`config.mk`:
```
export PLATFORM = asap7
export DESIGN_NAME = tt_um_top
export DESIGN_NICKNAME = d
export VERILOG_FILES = /design/src/rtl/tt_sumlatch_pkg.sv /design/src/rtl/tt_um_top_uart_tx.sv /design/src/rtl/tt_um_top.sv
export SDC_FILE = /design/constraint.sdc
export NUM_CORES = 1
export LEC_CHECK = 0
export BUFFER_PORTS_ARGS = -buffer_cell BUFx2_ASAP7_75t_R
export CORE_MARGIN = 1
export CORE_UTILIZATION = 57
export CORNER = TC
export CTS_BUF_LIST = BUFx4_ASAP7_75t_R BUFx8_ASAP7_75t_R
export DETAILED_ROUTE_END_ITERATION = 16
export PLACE_DENSITY = 0.83
export SLEW_MARGIN = 20
export SYNTH_ARGS = -nofsm -noshare
export SYNTH_HDL_FRONTEND = slang
export SYNTH_HIERARCHICAL = 1
export SYNTH_MINIMUM_KEEP_SIZE = 0
export SYNTH_SLANG_ARGS = --single-unit
```
`constraint.sdc`:
```
# times in ps, capacitances in fF
create_clock -name clk -period 330 [get_ports clk]
set_input_delay 33 -clock clk [delete_from_list [all_inputs] [get_ports clk]]
set_output_delay 33 -clock clk [all_outputs]
set_load 2 [all_outputs]
```
`src/rtl/tt_sumlatch_pkg.sv`:
```
// Shared definitions for the SumLatchUART design.
// Holds the default UART bit period, the transmitter state type and
// the widths of the latched sum and of the UART data byte.
package tt_sumlatch_pkg;

  // 50 MHz clock / 115200 baud
  localparam int CLKS_PER_BIT_DEFAULT = 434;

  localparam int SUM_W  = 5;
  localparam int DATA_W = 8;

  typedef enum logic [1:0] {
    IDLE  = 2'd0,
    START = 2'd1,
    DATA  = 2'd2,
    STOP  = 2'd3
  } tx_state_e;

endpackage

```
`src/rtl/tt_um_top_uart_tx.sv`:
```
// 8N1 UART transmitter.
// Ports:
//   clk, rst_n   - clock and asynchronous active-low reset
//   start        - load data and begin a frame (honoured only when idle)
//   data[7:0]    - byte to send, LSB first
//   tx           - serial line, idles high
//   busy         - high from the start bit through the stop bit
module uart_tx
  import tt_sumlatch_pkg::*;
#(
  parameter int CLKS_PER_BIT = CLKS_PER_BIT_DEFAULT
) (
  input  logic              clk,
  input  logic              rst_n,
  input  logic              start,
  input  logic [DATA_W-1:0] data,
  output logic              tx,
  output logic              busy
);

  localparam int CNT_W = (CLKS_PER_BIT > 1) ? $clog2(CLKS_PER_BIT) : 1;
  localparam logic [CNT_W-1:0] CNT_LAST = CNT_W'(CLKS_PER_BIT - 1);

  tx_state_e         state_q, state_d;
  logic [CNT_W-1:0]  cnt_q, cnt_d;
  logic [2:0]        bit_idx_q, bit_idx_d;
  logic [DATA_W-1:0] shift_q, shift_d;
  logic              tx_q, tx_d;
  logic              busy_q, busy_d;
  logic              bit_done;

  assign bit_done = (cnt_q == CNT_LAST);

  always_comb begin
    state_d   = state_q;
    bit_idx_d = bit_idx_q;
    shift_d   = shift_q;
    tx_d      = tx_q;
    busy_d    = busy_q;
    cnt_d     = bit_done ? '0 : cnt_q + 1'b1;

    case (state_q)
      IDLE: begin
        cnt_d = '0;
        if (start) begin
          state_d = START;
          shift_d = data;
          tx_d    = 1'b0;
          busy_d  = 1'b1;
        end
      end
      START: begin
        if (bit_done) begin
          state_d   = DATA;
          bit_idx_d = 3'd0;
          tx_d      = shift_q[0];
        end
      end
      DATA: begin
        if (bit_done) begin
          if (bit_idx_q == 3'd7) begin
            state_d = STOP;
            tx_d    = 1'b1;
          end else begin
            // shift register keeps the bit being sent in position 0
            bit_idx_d = bit_idx_q + 3'd1;
            shift_d   = shift_q >> 1;
            tx_d      = shift_q[1];
          end
        end
      end
      STOP: begin
        if (bit_done) begin
          state_d = IDLE;
          tx_d    = 1'b1;
          busy_d  = 1'b0;
        end
      end
      default: begin
        state_d = IDLE;
        tx_d    = 1'b1;
        busy_d  = 1'b0;
      end
    endcase
  end

  always_ff @(posedge clk or negedge rst_n) begin
    if (!rst_n) begin
      state_q   <= IDLE;
      cnt_q     <= '0;
      bit_idx_q <= 3'd0;
      shift_q   <= '0;
      tx_q      <= 1'b1;
      busy_q    <= 1'b0;
    end else begin
      state_q   <= state_d;
      cnt_q     <= cnt_d;
      bit_idx_q <= bit_idx_d;
      shift_q   <= shift_d;
      tx_q      <= tx_d;
      busy_q    <= busy_d;
    end
  end

  assign tx   = tx_q;
  assign busy = busy_q;

endmodule

```
`src/rtl/tt_um_top.sv`:
```
// Tiny Tapeout top for SumLatchUART.
// Adds ui_in[3:0] and ui_in[7:4], latches the 5-bit sum on a synchronized
// rising edge of uio_in[0] and sends it as one UART byte.
// Ports:
//   ui_in[3:0] A, ui_in[7:4] B, uio_in[0] latch strobe (asynchronous)
//   uo_out[4:0] latched sum, [5] tx_busy, [6] 0, [7] uart_tx
//   uio_out / uio_oe tied to zero (all bidirectional pins are inputs)
module tt_um_top
  import tt_sumlatch_pkg::*;
#(
  parameter int CLKS_PER_BIT = CLKS_PER_BIT_DEFAULT
) (
  input  logic       clk,
  input  logic       rst_n,
  input  logic       ena,
  input  logic [7:0] ui_in,
  input  logic [7:0] uio_in,
  output logic [7:0] uo_out,
  output logic [7:0] uio_out,
  output logic [7:0] uio_oe
);

  logic             s1_q, s1_d;
  logic             s2_q, s2_d;
  logic             s3_q, s3_d;
  logic [SUM_W-1:0] sum_q, sum_d;
  logic [SUM_W-1:0] sum_now;
  logic             rise;
  logic             accept;
  logic             tx_busy;
  logic             uart_tx_line;
  logic             unused_inputs;

  assign unused_inputs = &{1'b0, ena, uio_in[7:1]};

  assign sum_now = SUM_W'(ui_in[3:0]) + SUM_W'(ui_in[7:4]);
  assign rise    = s2_q & ~s3_q;
  // A strobe arriving while a frame is in flight is dropped, not queued.
  assign accept  = rise & ~tx_busy;

  always_comb begin
    s1_d  = uio_in[0];
    s2_d  = s1_q;
    s3_d  = s2_q;
    sum_d = accept ? sum_now : sum_q;
  end

  always_ff @(posedge clk or negedge rst_n) begin
    if (!rst_n) begin
      s1_q  <= 1'b0;
      s2_q  <= 1'b0;
      s3_q  <= 1'b0;
      sum_q <= '0;
    end else begin
      s1_q  <= s1_d;
      s2_q  <= s2_d;
      s3_q  <= s3_d;
      sum_q <= sum_d;
    end
  end

  uart_tx #(
    .CLKS_PER_BIT(CLKS_PER_BIT)
  ) u_uart_tx (
    .clk  (clk),
    .rst_n(rst_n),
    .start(accept),
    .data (DATA_W'(sum_now)),
    .tx   (uart_tx_line),
    .busy (tx_busy)
  );

  assign uo_out  = {uart_tx_line, 1'b0, tx_busy, sum_q};
  assign uio_out = 8'h00;
  assign uio_oe  = 8'h00;

endmodule

```
# == Word-level counts from Yosys, hierarchy flattened ==
# Cells that the tools add are included.
# totals
register_bits,32
# op_classes
add_sub_neg,3
eq_ne,11
muxes,25
bitwise,4
n_reduce_logical,9
# op_table
cell,n
8-bit 2-to-1 mux,3
9-bit 2-to-1 mux,2
8-bit one-hot mux with 2 select lines,1
4-bit AND reduction,3
2-bit 2-to-1 mux,5
"9-bit by 1-bit adder with 9-bit output, second input constant",1
"9-bit == test, second input constant",1
3-bit 2-to-1 mux,3
"2-bit by 1-bit != test with 1-bit output, second input constant",4
2-bit one-hot mux with 4 select lines,1
1-bit 2-to-1 mux,7
3-bit one-hot mux with 2 select lines,1
2-bit nonzero test,3
4-bit by 4-bit adder with 5-bit output,1
5-bit AND reduction,1
"2-bit == test, second input constant",2
"2-bit != test, second input constant",2
1-bit one-hot mux with 4 select lines,1
"3-bit by 1-bit adder with 3-bit output, second input constant",1
"3-bit == test, second input constant",1
3-bit AND reduction,1
1-bit AND,2
"2-bit by 1-bit == test with 1-bit output, second input constant",1
2-bit logical NOT,1
other kinds (2),3

# == Longest topological paths before layout ==
# Gate-level depths: netlist of the first run.
# depth
depth_word,5
mapped_depth,8

# == Hierarchy ==
# The synthesis of the first run kept the hierarchy.
# by_module_without_submodules
mod,instances,cells_per_inst,area_each_um2,seq_area_each_um2
uart_tx,1,130,19.231,9.098
tt_um_top,1,65,7.932,3.033

# == Worst setup path before layout of the first run ==
# Ideal clock, no wire load.
# synth_timing
path_kind,reg2reg
startpoint,register u_uart_tx.cnt_q[0]
endpoint,register u_uart_tx.cnt_q[8]
setup_ps,18.5
arrival_ps,259.1
path_slack_ps,52.5
path_stages_with_launch,6
n_path_buf,0
period_less_slack_ps,277.5
cell_sequence,DFFASRHQNx1 > OR4x1 > OR4x1 > OR2x2 > XOR2x2 > AND2x4
# synth_via
elab_chain_cells,3
word_cells_on_any_way,4
classes_between,add/sub (1); eq/ne (1); mux (2)
# synth_lines
element,line_no,text
"start, declared",tt_um_top_uart_tx.sv:25,"logic [CNT_W-1:0] cnt_q, cnt_d;"
"start signal, assigned",tt_um_top_uart_tx.sv:97,cnt_q <= cnt_d;
9-bit by 1-bit adder with 9-bit output or 9-bit == test (tied branches),"tt_um_top_uart_tx.sv:40, tt_um_top_uart_tx.sv:32",
9-bit 2-to-1 mux (*),tt_um_top_uart_tx.sv:40,cnt_d = bit_done ? '0 : cnt_q + 1'b1;
9-bit 2-to-1 mux (*),tt_um_top_uart_tx.sv:42,case (state_q)
named net u_uart_tx.cnt_d[8],tt_um_top_uart_tx.sv:25,
# Mark *: on every way through the listed nets, which the timed path passes. The rest lies on a longest branch.
# A chain may end at the register's enable or synchronous reset.

# == Final worst setup path of the first run ==
# layout_timing
startpoint,register u_uart_tx.busy_q (netlist: u_uart_tx/busy)
endpoint,register u_uart_tx.shift_q[7]
# layout_via
elab_chain_cells,4
# layout_lines
element,line_no,text
"start, declared",tt_um_top_uart_tx.sv:29,"logic busy_q, busy_d;"
"start signal, assigned",tt_um_top_uart_tx.sv:101,busy_q <= busy_d;
1-bit inverter,tt_um_top.sv:39,assign accept = rise & ~tx_busy;
1-bit AND,tt_um_top.sv:39,
named net accept,tt_um_top.sv:29,logic accept;
2-bit != test (no source line),n/a,
4-bit AND reduction (no source line),n/a,
"end signal, assigned",tt_um_top_uart_tx.sv:99,shift_q <= shift_d;
"end, declared",tt_um_top_uart_tx.sv:27,"logic [DATA_W-1:0] shift_q, shift_d;"
# The timed path passes the listed nets, and every way through them passes these cells.

==> results of run 1 <==
==> worst min path at each step <==
stage               startpoint                  to  slack (ps)  depth (start not counted)
floorplan                rst_n        u_uart_tx/tx           6                          0
global placement     uio_in[0]                s1_q          38                          1
finish                   rst_n  u_uart_tx/cnt_q[3]       -0.06                          1
detailed placement   uio_in[0]                s1_q          38                          1
CTS                      rst_n  u_uart_tx/cnt_q[3]           2                          1
global route             rst_n  u_uart_tx/cnt_q[3]           4                          1
==> layout by cell type, fill, tap and decap left out, drive strengths merged, types with 5 or more instances in the layout <==
master     Yosys  routed
AND4          11      11
XNOR2          5       5
AOI21          8       8
AND2          10      10
NAND2         18      18
TIEHI          2      32
OR2            5       5
DFFASRHQN     32      32
AO21           6       6
INV           20      21
BUF           24      27
AND3          10      10
OA21           6       6
TIELO          1      20
OR3           12      12
==> layer usage <==
| metal | vias up | global-route usage, % | routed length, um |
|---|---|---|---|
| M7 | - | 0 | 0 |
| M4 | 27 | 2.907 | 39 |
| M2 | 972 | 15.36 | 156 |
| M6 | 0 | 0 | 0 |
| M1 | 681 | - | - |
| M3 | 95 | 13.51 | 203 |
| M5 | 0 | 3.267 | 21 |
==> report_power, final <==
part	internal [W]	switching [W]	total [W]
logic	0.0000232	0.0000273	0.0000505
registers	0.0000972	0.00000791	0.000105
clock network	0.0000334	0.0000356	0.0000690
==> through the flow <==
step	hold slack (ps)	total power (W)
after floorplan	6.332	0.0001479
after global placement	38.40	0.0001566
after detailed placement	38.47	0.0001573
after CTS	2.073	0.0002261
after global routing	4.044	0.0002326
final	-0.05713	0.0002246
==> flip-flops by register name, summed over array words and instances, names as in the netlist <==
register / cells
u_uart_tx/cnt_q: 9
u_uart_tx/shift_q: 8
sum_q: 5
u_uart_tx/bit_idx_q: 3
u_uart_tx/state_q: 2
s1_q: 1
s2_q: 1
s3_q: 1
u_uart_tx/busy: 1
u_uart_tx/tx: 1
==> area by class of cell <==
| type | instances | area [um2] |
|---|---|---|
| Tap cell | 50 | 1.458 |
| Timing Repair Buffer | 21 | 1.618 |
| Clock buffer | 6 | 0.6124 |
| Sequential cell | 32 | 12.13 |
| Tie cell | 52 | 2.274 |
| Clock inverter | 1 | 0.05832 |
| Fill cell | 267 | 15.06 |
| Multi-Input combinational cell | 116 | 12.19 |
| Inverter | 20 | 0.8894 |
==> kinds of logic after synthesis <==
group | synth area share [%]
xor gates and xnor gates | 5.421
other | 0.4831
and+or+nand+nor | 25.39
adders and majority gates | 1.718
buffers and inverters | 9.984
AOI/OAI and AO/OA | 12.35
DFF | 44.66
==> results.json, run 1 <==
{
  "run_status": "complete, but fails checks",
  "violations": "hold timing",
  "rsz0062_at_grt": "false",
  "crit_chain": "INVx1 > OR3x1 > INVx2 > AO32x1 > NAND2x2 > AO32x1",
  "ys_top_cells_by_count": "DFFASRHQNx1 (32), BUFx2 (23), INVx1 (19)",
  "numCtsBuffers": 5,
  "cp-startpoint": "u_uart_tx/busy",
  "yosysWarningCount": 33,
  "grt-ovfl-total": 0,
  "vias": 1775,
  "drive_above_1_share_pct": 26.21,
  "worstSetupPathType": "flip-flop to flip-flop",
  "post_cts_resized": 0,
  "totalWireLength_um": 420,
  "cp_num_buf_inv": 2,
  "synth.yosys.seq_area_share_pct": 44.66,
  "irDropWorstVdd_mv": 1.778,
  "yosysTopAreaCellShare_pct": 44.66,
  "crit_path_end": "u_uart_tx/shift_q[7]",
  "slowest_stage": "AO32x1",
  "avgSynthCellArea_um2": 0.1393,
  "routedWlPerCell_um": 1.409,
  "cp-end-kind": "flip-flop",
  "antenna_cells": 0,
  "reg2reg_to": "u_uart_tx/shift_q[7]",
  "whs_ps": -0.05713,
  "worstPathRequired_ps": 366,
  "reg2reg_depth": 6,
  "fin_crit_ps": 292.2,
  "worstPathArrival_ps": 328,
  "drv_slew": 0,
  "setup_slack_ps": 37.77,
  "p_per_area_nw_per_um2": 7193,
  "track_usage_pct": 7.121,
  "synthArstFlopShare_pct": 100.0,
  "finalSetupViolCount": 0,
  "fmax_mhz": 3422,
  "crit_path_start_kind": "flip-flop",
  "cp_slowest_stage_delay_ps": 60,
  "fin_area_um2": 31.23,
  "dp.final_hpwl_um": 324,
  "path_depth": 6,
  "path_max_fanout": 10,
  "tns_ps": 0,
  "die_h_um": 8.903,
  "clk_latency_ps": 53,
  "place.gp.congestion": 0.5286,
  "cts-hold-fix-buffers": 2,
  "cts_num_sinks": 32,
  "syn_area_um2": 27.16,
  "synthTopCellsByArea": "DFFASRHQNx1 (45%), BUFx2 (6.2%), NAND2x1 (5.5%)",
  "synth_cell_types": 35,
  "drcViolationCount": 0,
  "die-area_um2": 79.26,
  "post_dp_cell_area_um2": 30.41,
  "firstDrtPassIters": 2,
  "r2r-start": "u_uart_tx/busy",
  "hold_class": "primary input to asynchronous set/reset pin",
  "finalHoldViolations": 1,
  "grt_pass1_vias": 1647,
  "cts_buffer_depth": 2,
  "cts_setup_buffers": 0,
  "path_delay_family": "compound AO/OA/AOI/OAI gates",
  "antenna_left": 0,
  "rrSetupSlack_ps": 38,
  "layoutNonFillerInstCount": 298,
  "grt_max_degree": 33,
  "via_per_inst": 5.956,
  "cpMostUsedCell": "AO32x1",
  "clockRootBuffer": "BUFx4",
  "synth_most_common_cell": "DFFASRHQNx1",
  "die_w_um": 8.903,
  "drt_iter0_drc": 32,
  "io_pins": 43,
  "p_leak_nw": 19.91,
  "start_util_pct": 58.68,
  "dp_slack_ps": 39.40,
  "fin_nets": 268,
  "synth_ff_type": "DFFASRHQNx1",
  "cts.clk_slew.worst_paths_ps": 19,
  "area_delta_synth_final_pct": 14.97,
  "grt_pass1_wl_um": 714,
  "num_rows": 25,
  "io_buffer_count": 17,
  "fin_crit_sh_pct": 88.56,
  "cap_violations": 0,
  "worst_slew_pin_slew_ps": 146.8,
  "final_core_util_pct": 67.46,
  "syn_inst": 195,
  "place_inst": 289,
  "cts_htree_levels": 2,
  "fin_skew_ps": 2.997,
  "yosys.area.top_type": "DFFASRHQNx1",
  "relSlewSlack_pct": 54.13,
  "cts_tree": "built",
  "synth-seq-cells": 32,
  "core_area_um2": 46.29
}
Power figures use the tool's default switching activity.
==> run 2, diff against run 1 <==
==> constraint.sdc (replaced) <==
# times in ps, capacitances in fF
create_clock -name clk -period 330 [get_ports clk]
set_input_delay 66 -clock clk [delete_from_list [all_inputs] [get_ports clk]]
set_output_delay 66 -clock clk [all_outputs]
set_load 2 [all_outputs]
==> run 2 against run 1 <==
Net effect:
- the run now ends clean
- fmax shrank 0.38%
- critical endpoint is now u_uart_tx/cnt_q[8]
- critical path depth shrank 1
- register-to-register slack is essentially flat
- first-iteration DRC count shrank 9.4%
- global-route usage shrank 0.25 points
- die area is the same
- largest cell class unchanged
- final area shrank 0.47%
==> results.json, run 2 (same netlist as run 1, synthesis figures left out) <==
{
  "fin_crit_sh_pct": 88.89,
  "fmax_mhz": 3409,
  "grt_pass1_wl_um": 694,
  "drive_above_1_share_pct": 25.61,
  "min_from": "uio_in[0]",
  "core_area_um2": 46.29,
  "num_rows": 25,
  "fin_skew_ps": 2.918,
  "r2r-start": "u_uart_tx/cnt_q[0]",
  "cts_htree_levels": 2,
  "cts_buffer_depth": 2,
  "cts_setup_buffers": 0,
  "fill_cells": 254,
  "numCtsBuffers": 5,
  "p_total_w": 0.0002241,
  "vias": 1796,
  "clockRootBuffer": "BUFx4",
  "largest_reg_flops": 9,
  "routedWlPerCell_um": 1.392,
  "p_leak_nw": 19.78,
  "irDropWorstVdd_mv": 1.978,
  "track_usage_pct": 6.872,
  "cpMostUsedCell": "OR4x1",
  "post_cts_resized": 0,
  "crit_path_end": "u_uart_tx/cnt_q[8]",
  "use_m3_pct": 12.49,
  "start_util_pct": 58.68,
  "reg_top3": "u_uart_tx/cnt_q: 9 flops, u_uart_tx/shift_q: 8 flops, sum_q: 5 flops",
  "path_depth": 5,
  "reg2reg_depth": 5,
  "clk_latency_ps": 53,
  "dp.final_hpwl_um": 314.4,
  "finalHoldViolations": 0,
  "via_per_inst": 6.068,
  "drt_iter0_drc": 29,
  "antenna_cells": 0,
  "worstSetupPathType": "flip-flop to flip-flop",
  "hold_class": "primary input to flip-flop",
  "worstPathRequired_ps": 367,
  "grt_pass1_vias": 1598,
  "use_m2_pct": 15.73,
  "finalSetupViolCount": 0,
  "path_delay_family": "simple AND/OR/NAND/NOR gates",
  "crit_chain": "OR4x1 > OR4x1 > OR2x2 > XOR2x2 > AND2x4",
  "place.gp.congestion": 0.5077,
  "cts_tree": "built",
  "cp_num_buf_inv": 0,
  "die-area_um2": 79.26,
  "run_status": "finished, final reports clean",
  "worst_slew_pin_slew_ps": 144.4,
  "m4_usage_pct": 2.801,
  "multi_input_area_um2": 12.19,
  "cts-hold-fix-buffers": 0,
  "top_usage_layer": "M2",
  "io_buffer_count": 17,
  "fin_nets": 266,
  "layout_common_cells": "DFFASRHQNx1 (32), TIEHIx1 (32), TIELOx1 (20)",
  "cp-startpoint": "u_uart_tx/cnt_q[0]",
  "rrSetupSlack_ps": 37,
  "cts.clk_slew.worst_paths_ps": 19,
  "rsz0062_at_grt": "false",
  "area_delta_synth_final_pct": 14.44,
  "crit_path_start_kind": "flip-flop",
  "die_h_um": 8.903,
  "reg2reg_to": "u_uart_tx/cnt_q[8]",
  "slowest_stage": "DFFASRHQNx1",
  "totalWireLength_um": 412,
  "top_register": "u_uart_tx/cnt_q",
  "tns_ps": 0,
  "relSlewSlack_pct": 54.87,
  "worstPathArrival_ps": 331,
  "die_w_um": 8.903,
  "cap_violations": 0,
  "whs_path_depth": 1,
  "cts_num_sinks": 32,
  "io_pins": 43,
  "path_max_fanout": 6,
  "p_per_area_nw_per_um2": 7208,
  "drcViolationCount": 0,
  "grt_max_degree": 33,
  "cp_slowest_stage_delay_ps": 83,
  "drv_slew": 0,
  "firstDrtPassIters": 3,
  "antenna_left": 0,
  "grt-ovfl-total": 0,
  "seq_area_um2": 12.13,
  "fin_crit_ps": 293.3,
  "cp-end-kind": "flip-flop"
}
[run 2: per-stage QoR]
stage | instance area, um2 | cells | utilization (%) | setup WS [ps] | hold slack (ps)
finish | 31.08 | 296 | 67.15 | 36.66 | 12.49
floorplan | 29.31 | 244 | - | 52.45 | 39.33
global placement | 30.41 | 289 | 65.70 | 41.99 | 48.73
CTS | 31.08 | 296 | 67.15 | 37.79 | 11.03
detailed placement | 30.41 | 289 | 65.70 | 41.23 | 49.16
global route | 31.08 | 296 | 67.15 | 29.52 | 8.293
[run 2: layout make-up]
type                    count  area share [%]
multi-input cells         116           39.21
inverters                  20           2.861
well taps                  50           4.690
tie cells                  52           7.317
flip-flops and latches     32           39.02
clock buffers               6           1.970
clock inverters             1          0.1876
repair buffers             19           4.737
[run 2: power breakdown]
part,switching (W),internal (W)
sequential,0.00000796,0.0000972
combinational,0.0000269,0.0000229
clock,0.0000357,0.0000334
total,0.0000706,0.000153
[run 2: metal layers]
metal | vias to the layer above | wire length, um
M4 | 26 | 43
M7 | - | 0
M3 | 105 | 195
M5 | 0 | 21
M1 | 676 | -
M6 | 0 | 0
M2 | 989 | 151
[run 2: worst min-delay path by stage]
stage,end,slack [ps]
after CTS,s1_q,11
after global placement,s2_q,49
after global routing,s1_q,8
after floorplan,u_uart_tx/tx,39
final,s1_q,12
after detailed placement,s2_q,49
==> run 3, diff against run 2 <==
--- a/config.mk
+++ b/config.mk
@@ -7,11 +7,11 @@
 export LEC_CHECK = 0
 export BUFFER_PORTS_ARGS = -buffer_cell BUFx2_ASAP7_75t_R
 export CORE_MARGIN = 1
-export CORE_UTILIZATION = 57
+export CORE_UTILIZATION = 60
 export CORNER = TC
 export CTS_BUF_LIST = BUFx4_ASAP7_75t_R BUFx8_ASAP7_75t_R
 export DETAILED_ROUTE_END_ITERATION = 16
-export PLACE_DENSITY = 0.83
+export PLACE_DENSITY = 0.87
 export SLEW_MARGIN = 20
 export SYNTH_ARGS = -nofsm -noshare
 export SYNTH_HDL_FRONTEND = slang
==> constraint.sdc (replaced) <==
# times in ps, capacitances in fF
create_clock -name clk -period 350 [get_ports clk]
set_input_delay 70 -clock clk [delete_from_list [all_inputs] [get_ports clk]]
set_output_delay 70 -clock clk [all_outputs]
set_load 2 [all_outputs]
==> run 3 against run 2 <==
Net effect:
- non-clock buffer count is the same
- worst hold slack better by 1.9 ps
- first-iteration DRC count grew 34%
- combinational power down 5.6%
- critical path depth stayed put
- count of clock-buffer cells in the layout fell by 1
- fmax fell by 0.61%
- power shrank 4.4%
- critical endpoint unchanged
- largest cell class unchanged
- largest power group unchanged
- highest routed layer unchanged
==> results.json, run 3 (same netlist as run 1, synthesis figures left out) <==
{
  "run_status": "finished, final reports clean",
  "antenna_left": 0,
  "start_util_pct": 62.60,
  "fin_skew_ps": 3.602,
  "post_cts_resized": 0,
  "numCtsBuffers": 5,
  "worstPathArrival_ps": 334,
  "final_core_util_pct": 71.51,
  "m3WireLength_um": 203,
  "cts_num_sinks": 32,
  "dp.final_hpwl_um": 314.8,
  "io_pins": 43,
  "drcViolationCount": 0,
  "finalSetupViolCount": 0,
  "min_from": "uio_in[0]",
  "die_h_um": 8.728,
  "rsz0062_at_grt": "false",
  "p_leak_nw": 19.73,
  "cts_tree": "built",
  "worst_slew_pin_slew_ps": 142.2,
  "drive_above_1_share_pct": 25.91,
  "worstPathRequired_ps": 389,
  "cts.clk_slew.worst_paths_ps": 22,
  "fin_nets": 266,
  "fin_crit_sh_pct": 84.33,
  "cts-hold-fix-buffers": 0,
  "cp_num_buf_inv": 0,
  "cts_buffer_depth": 2,
  "wl_m4_um": 45,
  "top_register": "u_uart_tx/cnt_q",
  "clk_latency_ps": 55,
  "irDropWorstVdd_mv": 1.796,
  "highest_layer": "M5",
  "area_delta_synth_final_pct": 14.22,
  "grt_max_degree": 33,
  "finalHoldViolations": 0,
  "cp-end-kind": "flip-flop",
  "cts_setup_buffers": 0,
  "track_usage_pct": 7.104,
  "place.gp.congestion": 0.5068,
  "hold_class": "primary input to flip-flop",
  "relSlewSlack_pct": 55.55,
  "cpMostUsedCell": "OR4x1",
  "multi_input_area_um2": 12.19,
  "r2r-start": "u_uart_tx/cnt_q[0]",
  "largest_reg_flops": 9,
  "layout_common_cells": "DFFASRHQNx1 (32), TIEHIx1 (32), TIELOx1 (20)",
  "path_max_fanout": 6,
  "path_delay_family": "simple AND/OR/NAND/NOR gates",
  "fin_crit_ps": 295.1,
  "totalWireLength_um": 417,
  "clockRootBuffer": "BUFx4",
  "grt_pass1_wl_um": 705,
  "via_per_inst": 6.051,
  "antenna_cells": 0,
  "cp_slowest_stage_delay_ps": 84,
  "die_w_um": 8.728,
  "die-area_um2": 76.18,
  "crit_path_start_kind": "flip-flop",
  "io_buffer_count": 17,
  "slowest_stage": "DFFASRHQNx1",
  "drv_slew": 0,
  "core_area_um2": 43.39,
  "cts_htree_levels": 2,
  "grt-ovfl-total": 0,
  "firstDrtPassIters": 3,
  "cp-startpoint": "u_uart_tx/cnt_q[0]",
  "worstSetupPathType": "flip-flop to flip-flop",
  "wl_m2_um": 151,
  "crit_chain": "OR4x1 > OR4x1 > OR2x2 > XOR2x2 > AND2x4",
  "fmax_mhz": 3388,
  "tns_ps": 0,
  "routedWlPerCell_um": 1.414,
  "fill_cells": 252,
  "cap_violations": 0,
  "vias": 1785,
  "drt_iter0_drc": 39,
  "grt_pass1_vias": 1692,
  "reg_top3": "u_uart_tx/cnt_q: 9 flops, u_uart_tx/shift_q: 8 flops, sum_q: 5 flops",
  "p_per_area_nw_per_um2": 6901,
  "num_rows": 24,
  "seq_area_um2": 12.13
}
## run 3: stage by stage
step                power (W)  cell area [um2]  cells  worst slack, ps  hold slack [ps]
finish              0.0002141            31.03    295            54.86            14.40
global route        0.0002223            31.03    295            50.02            11.96
CTS                 0.0002153            31.03    295            56.52            13.67
global placement    0.0001472            30.30    287            62.65            48.64
floorplan           0.0001395            29.31    244            72.45            43.33
detailed placement  0.0001477            30.30    287            61.37            49.41
## run 3: path summary, 6_finish.rpt
path / end / slack, ps / cells after the start
max: u_uart_tx/cnt_q[8] / 55 / 5
min: s1_q / 14 / 1
max reg2reg: u_uart_tx/cnt_q[8] / 55 / 5
min reg2reg: s2_q / 45 / 1
max in group asynchronous: u_uart_tx/tx / 249 / 1
min in group asynchronous: u_uart_tx/cnt_q[2] / 34 / 1
## run 3: cell type report
| class | count | area share, % |
|---|---|---|
| clock inverter | 3 | 0.7049 |
| multi-input combinational | 116 | 39.29 |
| tie | 52 | 7.331 |
| timing repair buffer | 19 | 4.558 |
| inverter | 20 | 2.867 |
| sequential | 32 | 39.10 |
| tap | 48 | 4.511 |
| clock buffer | 5 | 1.645 |
## run 3: per-layer routing
metal  GRT usage, %  vias to the layer above
M1                -                      678
M2            15.62                      982
M3            13.47                      102
M4            3.378                       23
M5            2.469                        0
M6                0                        0
M7                0                        -
## run 3: report_power, final
part	leakage (nW)	switching, W	internal (W)
sequential	5.37	0.00000703	0.0000915
clock	0.827	0.0000395	0.0000290
combinational	13.5	0.0000257	0.0000213
